`config.mk`:
```
export PLATFORM = asap7
export DESIGN_NAME = seq_alu
export DESIGN_NICKNAME = d
export VERILOG_FILES = /design/src/rtl/seq_alu.sv
export SDC_FILE = /design/constraint.sdc
export NUM_CORES = 1
export LEC_CHECK = 0
export BUFFER_PORTS_ARGS = -buffer_cell BUFx2_ASAP7_75t_R
export CAP_MARGIN = 10
export CORE_ASPECT_RATIO = 1.25
export CORE_UTILIZATION = 46
export CORNER = WC
export DETAILED_ROUTE_END_ITERATION = 8
export GPL_ROUTABILITY_DRIVEN = 0
export PLACE_DENSITY = 0.72
export REMOVE_ABC_BUFFERS = 1
export SYNTH_ARGS = -nofsm -noshare
export SYNTH_HDL_FRONTEND = slang
export SYNTH_SLANG_ARGS = --single-unit
```
`constraint.sdc`:
```
# times in ps, capacitances in fF
create_clock -name clk -period 970 [get_ports clk]
set_input_delay 145.5 -clock clk [delete_from_list [all_inputs] [get_ports clk]]
set_output_delay 145.5 -clock clk [all_outputs]
set_load 0.5 [all_outputs]
```
`src/rtl/seq_alu.sv`:
```
// Sequential ALU: single-cycle add/subtract, iterative shift-add multiply and
// restoring divide, with a one-cycle done pulse and a sticky divide-by-zero flag.
module seq_alu #(
    parameter int WIDTH = 8
) (
    input  logic                 clk,
    input  logic                 rst_n,
    input  logic                 start,
    input  logic [1:0]           opcode,
    input  logic [WIDTH-1:0]     A,
    input  logic [WIDTH-1:0]     B,
    output logic [2*WIDTH-1:0]   result,
    output logic                 busy,
    output logic                 done,
    output logic                 div_zero
);

    localparam int CW = $clog2(WIDTH) + 1;
    localparam logic [CW-1:0]      CNT_LAST = CW'(WIDTH - 1);
    localparam logic [CW-1:0]      CNT_ONE  = CW'(1);
    localparam logic [CW-1:0]      CNT_ZERO = {CW{1'b0}};
    localparam logic [WIDTH-1:0]   ZERO_W   = {WIDTH{1'b0}};
    localparam logic [2*WIDTH-1:0] ZERO_2W  = {(2*WIDTH){1'b0}};

    localparam logic [1:0] OP_ADD = 2'b00;
    localparam logic [1:0] OP_MUL = 2'b01;
    localparam logic [1:0] OP_DIV = 2'b10;
    localparam logic [1:0] OP_SUB = 2'b11;

    typedef enum logic [1:0] {
        S_IDLE = 2'd0,
        S_CALC = 2'd1,
        S_FIN  = 2'd2
    } state_t;

    // One shift-add step: accumulate the multiplicand when the current multiplier bit is set.
    function automatic logic [2*WIDTH-1:0] mul_step(
        input logic [2*WIDTH-1:0] acc,
        input logic [2*WIDTH-1:0] mcand,
        input logic               mbit
    );
        logic [2*WIDTH-1:0] addend;
        if (mbit) begin
            addend = mcand;
        end else begin
            addend = ZERO_2W;
        end
        mul_step = acc + addend;
    endfunction

    // One restoring-divide step on {remainder, dividend/quotient}; shifted value needs WIDTH+1 bits.
    function automatic logic [2*WIDTH-1:0] div_step(
        input logic [2*WIDTH-1:0] acc,
        input logic [WIDTH-1:0]   dvsr
    );
        logic [WIDTH:0]   shifted;
        logic [WIDTH+1:0] diff;
        logic [WIDTH-1:0] rem;
        logic             qbit;
        shifted = {acc[2*WIDTH-1:WIDTH], acc[WIDTH-1]};
        diff    = {1'b0, shifted} - {2'b00, dvsr};
        if (diff[WIDTH+1]) begin
            rem  = shifted[WIDTH-1:0];
            qbit = 1'b0;
        end else begin
            rem  = diff[WIDTH-1:0];
            qbit = 1'b1;
        end
        div_step = {rem, acc[WIDTH-2:0], qbit};
    endfunction

    state_t               state_q, state_d;
    logic [1:0]           op_q, op_d;
    logic [2*WIDTH-1:0]   mcand_q, mcand_d;
    logic [WIDTH-1:0]     b_q, b_d;
    logic [2*WIDTH-1:0]   acc_q, acc_d;
    logic [CW-1:0]        cnt_q, cnt_d;
    logic [2*WIDTH-1:0]   result_q, result_d;
    logic                 div_zero_q, div_zero_d;
    logic                 busy_q, done_q;

    // Next-state, datapath iteration and operation acceptance.
    always_comb begin
        state_d    = state_q;
        op_d       = op_q;
        mcand_d    = mcand_q;
        b_d        = b_q;
        acc_d      = acc_q;
        cnt_d      = cnt_q;
        result_d   = result_q;
        div_zero_d = div_zero_q;

        case (state_q)
            S_CALC: begin
                if (op_q == OP_MUL) begin
                    acc_d   = mul_step(acc_q, mcand_q, b_q[0]);
                    mcand_d = mcand_q << 1;
                    b_d     = b_q >> 1;
                end else begin
                    acc_d   = div_step(acc_q, b_q);
                end
                if (cnt_q == CNT_LAST) begin
                    result_d   = acc_d;
                    div_zero_d = 1'b0;
                    cnt_d      = CNT_ZERO;
                    state_d    = S_FIN;
                end else begin
                    cnt_d      = cnt_q + CNT_ONE;
                    state_d    = S_CALC;
                end
            end
            S_IDLE, S_FIN: begin
                if (start) begin
                    op_d    = opcode;
                    mcand_d = {ZERO_W, A};
                    b_d     = B;
                    cnt_d   = CNT_ZERO;
                    // Add/subtract and divide-by-zero finish at the accepting edge itself.
                    case (opcode)
                        OP_ADD: begin
                            result_d   = {ZERO_W, A} + {ZERO_W, B};
                            div_zero_d = 1'b0;
                            state_d    = S_FIN;
                        end
                        OP_SUB: begin
                            result_d   = {ZERO_W, A} - {ZERO_W, B};
                            div_zero_d = 1'b0;
                            state_d    = S_FIN;
                        end
                        OP_MUL: begin
                            acc_d   = ZERO_2W;
                            state_d = S_CALC;
                        end
                        OP_DIV: begin
                            if (B == ZERO_W) begin
                                result_d   = ZERO_2W;
                                div_zero_d = 1'b1;
                                state_d    = S_FIN;
                            end else begin
                                acc_d   = {ZERO_W, A};
                                state_d = S_CALC;
                            end
                        end
                        default: begin
                            state_d = S_IDLE;
                        end
                    endcase
                end else begin
                    state_d = S_IDLE;
                end
            end
            default: begin
                state_d = S_IDLE;
            end
        endcase
    end

    // State, operand, iteration and output registers.
    always_ff @(posedge clk or negedge rst_n) begin
        if (!rst_n) begin
            state_q    <= S_IDLE;
            op_q       <= 2'b00;
            mcand_q    <= ZERO_2W;
            b_q        <= ZERO_W;
            acc_q      <= ZERO_2W;
            cnt_q      <= CNT_ZERO;
            result_q   <= ZERO_2W;
            div_zero_q <= 1'b0;
            busy_q     <= 1'b0;
            done_q     <= 1'b0;
        end else begin
            state_q    <= state_d;
            op_q       <= op_d;
            mcand_q    <= mcand_d;
            b_q        <= b_d;
            acc_q      <= acc_d;
            cnt_q      <= cnt_d;
            result_q   <= result_d;
            div_zero_q <= div_zero_d;
            busy_q     <= (state_d == S_CALC);
            done_q     <= (state_d == S_FIN);
        end
    end

    assign result   = result_q;
    assign busy     = busy_q;
    assign done     = done_q;
    assign div_zero = div_zero_q;

endmodule

```
==> results of run 1 <==
[worst max-delay path by stage]
stage,end,slack (ps)
after floorplan,result[14]$_DFFE_PN0P_,33
after global placement,result[12]$_DFFE_PN0P_,222
after detailed placement,result[12]$_DFFE_PN0P_,218
after CTS,result[14]$_DFFE_PN0P_,241
after global routing,result[14]$_DFFE_PN0P_,220
final,result[14]$_DFFE_PN0P_,238
[metal layers]
layer  track usage, %  routed length [µm]  vias up
M6                  0                   0        0
M4               1.96                 188       45
M1                  -                   -     2400
M3               22.4                1090      421
M7                  0                   0        -
M2               21.7                 665     3728
M5               2.49                  53        0
[where the power goes]
part / leakage [µW] / internal, µW / switching [µW]
combinational: 0.690 / 168 / 168
sequential: 0.152 / 98.7 / 41.9
clock: 0.0278 / 22.5 / 22.0
total: 0.870 / 289 / 232
[per-stage QoR]
stage | cells | area (µm²)
after floorplan | 683 | 84.9
after global placement | 839 | 91.4
after detailed placement | 839 | 91.4
after CTS | 854 | 93.1
after global routing | 854 | 93.1
final | 854 | 93.1
[worst max-delay path, delay by kind of cell (launching register included)]
family | cells | cell delay [ps]
adder cells (fa/ha/maj) | 2 | 91
flip-flops | 1 | 143
XOR/XNOR | 1 | 38
AO/OA/AOI/OAI | 5 | 252
AND/OR/NAND/NOR | 2 | 130
buffers and inverters | 1 | 39
[final cells by class]
type | instances | area (µm²)
clock buffers | 13 | 1.52
clock inverters | 2 | 0.146
fillers | 954 | 91.4
inverters | 76 | 3.38
multi-input cells | 477 | 54.1
flip-flops and latches | 65 | 24.6
well taps | 112 | 3.27
tie cells | 65 | 2.84
repair buffers | 44 | 3.24
[cell usage in the layout, fill, tap and decap left out, types with 3 or more instances in the layout]
master,synthesis,final
OR4x1,14,14
TIEHIx1,1,65
OAI22x1,6,6
OA21x2,28,28
AOI22x1,5,5
AND2x2,29,29
INVx1,74,74
OA211x2,31,31
NOR3x1,4,4
XOR2x2,3,3
OA22x2,6,6
XNOR2x2,27,27
OAI21x1,25,25
AND3x1,19,19
DFFASRHQNx1,65,65
BUFx2,40,43
OR2x2,34,34
OA31x2,4,4
AOI221x1,3,3
BUFx8,0,3
AO22x1,5,5
AND4x1,7,7
AO211x2,6,6
MAJx2,24,24
NOR2x1,17,17
NAND3x1,3,3
OR3x1,36,36
NAND2x1,31,31
AOI21x1,30,30
AO21x1,49,49
AO221x1,11,11
FAx1,7,7
BUFx4,0,9
[cells in the mapped netlist, drive strengths merged (2+ instances only)]
| cell | number | area share (%) |
|---|---|---|
| MAJ | 24 | 3.7 |
| AOI22 | 5 | 0.85 |
| OR4 | 14 | 1.7 |
| INV | 76 | 3.9 |
| AOI211 | 2 | 0.41 |
| OAI22 | 6 | 1.0 |
| XNOR2 | 28 | 5.2 |
| AO22 | 5 | 0.76 |
| OA22 | 6 | 1.0 |
| OR2 | 34 | 3.5 |
| XOR2 | 3 | 0.56 |
| AO221 | 11 | 1.9 |
| AND3 | 19 | 1.9 |
| NOR2 | 17 | 1.7 |
| AND5 | 3 | 0.61 |
| AOI21 | 30 | 4.1 |
| AND2 | 30 | 3.1 |
| NAND3 | 3 | 0.56 |
| NAND2 | 31 | 3.1 |
| FA | 7 | 1.7 |
| OR3 | 36 | 3.7 |
| AO211 | 6 | 1.6 |
| OAI21 | 25 | 3.4 |
| AOI221 | 3 | 0.71 |
| AO21 | 49 | 5.0 |
| OA31 | 4 | 1.0 |
| NOR3 | 4 | 0.74 |
| AO32 | 2 | 0.27 |
| BUF | 49 | 4.6 |
| DFFASRHQN | 65 | 29 |
| AND4 | 7 | 0.83 |
| OA211 | 31 | 4.2 |
| OA21 | 28 | 3.3 |
[flip-flops by register name (all words and copies together) (netlist names)]
name / cells
acc_q: 16
b_q: 8
cnt_q: 4
div_zero: 1
done: 1
mcand_q: 16
op_q: 2
result: 16
state_q: 1
[cell families (layout without fill, tap and decap cells)]
family	after synthesis	after routing	share of synthesized area, %
AOI/OAI and AO/OA	216	216	30.1
and+or+nand+nor	199	199	21.6
buffers and inverters	125	135	8.56
DFF	65	65	28.6
adders and majority gates	31	31	5.31
xor gates and xnor gates	31	31	5.79
other	1	65	0.0508
==> impl_results.md, run 1 <==
* Die Y at 17.3 µm
* Final ANT Viol Nets at 0
* Register bit total from synthesis at 65
* Final nets at 766
* Max Cap Violations at 0
* Full die area at between 200 and 250 µm²
* Ys flop type: DFFASRHQNx1
* HPWL Detailed at between 1500 and 2000 µm
* CP startpoint kind: flop
* Final period util at 75.4%
* Cell Pwr Density at 5610 nW/µm²
* Post-CTS sizing at 0
* Fin Hold WS at 70.2 ps
* I/O pins at 40
* All-Layer GR Usage at 10.1%
* Die Wd at 14.2 µm
* Status: finished, final reports clean
* Fin. Hold Viols at 0
* Input/output buffers at 39
* Clk_skew at 6.82 ps
* DR pass1 iterations at 6
* Cts bufs inserted at 9
* Leak at 0.870 µW
* Maximum clock path buffer count at 2
* Max Transition Viols Final at 0
* Unrepaired setup endpoints after global routing: no
* Setup TNS at 0 ps
* Total power at 522 µW
* Worst slew margin at about a quarter
* FFs w/ async S/R, synth at 100%
* Required @ worst endpoint at 1027 ps
* CTS tree: done
* Pre-CTS WS at roughly 220 ps
* Critical path arrival at 789 ps
* WL final at 2000 µm
* Clock-pin slew on the worst setup and hold paths at 32 ps
* Post-CTS setup buffers at 0
* Maximum VDD drop at 1.42 mV
* Starting Density at 46.7%
* Antenna Cells at 0
* Worst setup path startpoint: acc_q[7]$_DFFE_PN0P_
* Initial drt markers at 173
* Final global-route overflow total at 0
* Mean post-synth cell area at approximately 0.13 µm²
* Root Buffer: BUFx4
* Number of global-route vias before repair at just over 6000
* CTS Hold Bufs at 0
* R2R Path Start: acc_q[7]$_DFFE_PN0P_
* Critical path class: reg2reg
* Final core utilization at about half
* Core ar. at 185 µm²
* Crit Path Max Fanout at 9
* Synth Warn # at 1
* Fin crit period at 732 ps
* Worst Hold Class: in2async
* Crit-path slowest cell: DFFASRHQNx1
* Sequential-to-total area share from yosys stat at between 20% and 30%
* CTS sink cnt at 65
* Cells after synthesis at 668
* Fmax at 1370 MHz
* Crit path capture type: flop
* Worst path cell trace: AND2x2 -> FAx1 -> INVx1 -> FAx1 -> AOI21x1 -> OA222x2 -> OA211x2 -> OR4x1 -> XNOR2x1 -> OA211x2 -> AOI22x1
* Layout cell share with drive strength beyond 1 at 34.8%
* FP Rows at 56
* First-pass GRT wire length at between 3000 and 4000 µm
* Final setup violation count at 0
* Worst r2r dst: result[14]$_DFFE_PN0P_
* Cells on worst reg2reg path at 11
* Clock latency on the worst-skew pair at about 94 ps
* Average vias per placed instance at 7.72
* Synth cell types at 46
* DRC at 0
* Largest net degree at the start of global routing at between 40 and 50
* Slowest stage delay, CP at 143 ps
* Reg-to-reg setup timing slack at ~240 ps
* Post-synthesis cell area at about 86 µm²
* Worst setup margin at 238 ps
* Layout area overhead at 8.09%
* Worst Tran Pin Value at 236 ps
* H-tree Lvls at 3
* Vias after detailed routing at 6594
* Average wire per standard cell at 2.34 µm
Note: power is estimated with default switching activity, not from simulation.
==> run 2, diff against run 1 <==
- clock period: 970 -> 680 ps (I/O delays scaled with it)
==> run 2 against run 1 <==
Setup slack worse by 220 ps. Clock-buffer cell count fell by 2. Global-route usage grew 0.22 points. Largest power group unchanged. Sequential share of layout area decreased by 0.43 points. Critical endpoint is now result[8]$_DFFE_PN0P_. Maximum frequency increased by 11%. Largest cell class unchanged. Combinational power up 47%.
==> impl_results.md, run 2 (synthesis results as in run 1) <==
* Status: finished, final reports clean
* CP startpoint kind: flop
* Largest net degree at the start of global routing at 46 (-4.2%)
* Worst r2r dst: result[8]$_DFFE_PN0P_
* Max Cap Violations at 0 (unchanged)
* Worst Hold Class: in2async
* Die Wd at 14.2 µm (unchanged)
* Final nets at 784 (+2.3%)
* Cells on worst reg2reg path at 11 (unchanged)
* Most frequent cells in the layout: INVx1, DFFASRHQNx1, TIEHIx1, BUFx2, AO21x1
* Fin Hold WS at 42.2 ps (-28.0 ps)
* Worst slew margin at 21.1% (-5.1 points)
* Fmax at 1510 MHz (+11%)
* Required @ worst endpoint at 745 ps (-281 ps)
* Final core utilization at 51.3% (+0.83 points)
* CP bufs+invs at 2 (+1)
* Average wire per standard cell at 2.36 µm (+0.61%)
* Slowest stage delay, CP at 102 ps (-40 ps)
* Cell Pwr Density at 8030 nW/µm² (+43%)
* Leak at 0.896 µW (+3.1%)
* Final period util at 97.3% (+22 points)
* Final setup violation count at 0 (unchanged)
* Final cell count without fillers at 873 (+2.2%)
* Crit Path Max Fanout at 15 (+6)
* First-pass GRT wire length at 3160 µm (+0.64%)
* Worst setup margin at 18.3 ps (-220 ps)
* R2R Path Start: b_q[0]$_DFFE_PN0P_
* Reg-to-reg setup timing slack at 18 ps (-220 ps)
* Max Transition Viols Final at 0 (unchanged)
* FP Rows at 56 (unchanged)
* Critical path class: reg2reg
* Unrepaired setup endpoints after global routing: no
* Core ar. at 185 µm² (unchanged)
* Fin crit period at 662 ps (-70.0 ps)
* DRC at 0 (unchanged)
* Clock-pin slew on the worst setup and hold paths at 36 ps (+4 ps)
* Worst Tran Pin Value at 252 ps (+16.3 ps)
* CP top delay family: compound AO/OA/AOI/OAI gates
* CTS tree: done
* Maximum clock path buffer count at 2 (unchanged)
* DR pass1 iterations at 4 (-2)
* Average vias per placed instance at 7.58 (-1.8%)
* Final ANT Viol Nets at 0 (unchanged)
* Crit path capture type: flop
* Layout area overhead at 9.87%
* Cell mode on critical path: OA21x2
* Fin. Hold Viols at 0 (unchanged)
* Worst path cell trace: BUFx4f -> OR3x1 -> FAx1 -> INVx1 -> OR4x1 -> OA21x2 -> AO21x2 -> OA21x2 -> XNOR2x2 -> AO221x1 -> OA22x2
* Crit-path slowest cell: DFFASRHQNx1
* Starting Density at 46.7% (unchanged)
* I/O pins at 40 (unchanged)
* CTS Hold Bufs at 0 (unchanged)
* Clk_skew at 7.05 ps (+0.230 ps)
* Final global-route overflow total at 0 (unchanged)
* Root Buffer: BUFx4
* Clock latency on the worst-skew pair at 96 ps (about the same)
* DP Cell Count at 854 (+1.8%)
* CP Capture Point: result[8]$_DFFE_PN0P_
* Number of global-route vias before repair at 6042 (-0.15%)
* Full die area at 246 µm² (unchanged)
* Vias after detailed routing at 6617 (+0.35%)
* Worst setup path startpoint: b_q[0]$_DFFE_PN0P_
* All-Layer GR Usage at 10.3% (+0.22 points)
* Crit. path cell count at 11 (unchanged)
* Initial drt markers at 172 (-0.58%)
* WL final at 2060 µm (+2.9%)
* Critical path arrival at 727 ps (-61 ps)
* CTS sink cnt at 65 (unchanged)
* HPWL Detailed at 1580 µm (+3.7%)
* H-tree Lvls at 3 (unchanged)
* Layout cell share with drive strength beyond 1 at 36.5% (+1.8 points)
* Die Y at 17.3 µm (unchanged)
* Cts bufs inserted at 9 (unchanged)
* Pre-CTS WS at 5.36 ps (-212 ps)
* Antenna Cells at 0 (unchanged)
* Maximum VDD drop at 2.12 mV (+49%)
* Input/output buffers at 39 (unchanged)
* Most common cell after layout, fill and taps aside: INVx1
## run 2: changes by cell type in the layout (fill, tap and decap cells not counted)
cell and change:
BUFx2 +15, BUFx8 -3, BUFx10 +2, INVx5 +2, AO21x1 -1, AO21x2 +1, BUFx3 -1, BUFx4 +1
BUFx4f +1, BUFx5 +1, INVx4 +1
## run 2: worst min-delay path by stage
stage,startpoint,to
5_1_grt,opcode[1],op_q[1]$_DFFE_PN0P_
6_report,rst_n,mcand_q[10]$_DFFE_PN0P_
2_1_floorplan,rst_n,acc_q[0]$_DFFE_PN0P_
4_1_cts,rst_n,mcand_q[10]$_DFFE_PN0P_
3_5_place_dp,result[9]$_DFFE_PN0P_,result[9]$_DFFE_PN0P_
3_3_place_gp,result[9]$_DFFE_PN0P_,result[9]$_DFFE_PN0P_
## run 2: stage by stage
step | TNS (ps) | instance area [µm²] | power, µW
after floorplan | -5224 | 84.9 | 595
after global placement | 0 | 92.6 | 679
after detailed placement | 0 | 92.6 | 686
after CTS | 0 | 94.4 | 754
after global routing | 0 | 94.6 | 786
final | 0 | 94.6 | 760
## run 2: cell type report
cell class,instances,area [µm²]
Inverter,76,3.38
Clock buffer,11,1.33
Timing Repair Buffer,62,4.65
Fill cell,995,89.9
Sequential cell,65,24.6
Clock inverter,5,0.437
Tie cell,65,2.84
Tap cell,112,3.27
Multi-Input combinational cell,477,54.1
## run 2: layer usage
| layer | up-vias | wire [µm] | GRT usage [%] |
|---|---|---|---|
| M1 | 2437 | - | - |
| M2 | 3705 | 673 | 21.8 |
| M3 | 436 | 1150 | 23.5 |
| M4 | 39 | 190 | 1.80 |
| M5 | 0 | 39 | 2.41 |
| M6 | 0 | 0 | 0 |
| M7 | - | 0 | 0 |
## run 2: worst reg2reg max path: stages (launching register included)
cell and delay, ps:
DFFASRHQNx1 102, BUFx4f 51, OR3x1 63, FAx1 52, INVx1 41, OR4x1 63
OA21x2 34, AO21x2 51, OA21x2 49, XNOR2x2 46, AO221x1 47, OA22x2 36
## run 2: where the power goes
group	internal [µW]	switching (µW)	leakage [µW]
Clock	31.3	36.7	0.0304
Sequential	141	54.0	0.152
Combinational	245	251	0.714
Total	417	342	0.896
## run 2: what timing repair did
item                                    4_1_cts  5_1_grt
pin swaps                                     0        2
endpoints found under the setup margin        2        7
setup buffers                                 0        3
cloned                                        0        0
resized for setup                             1        3
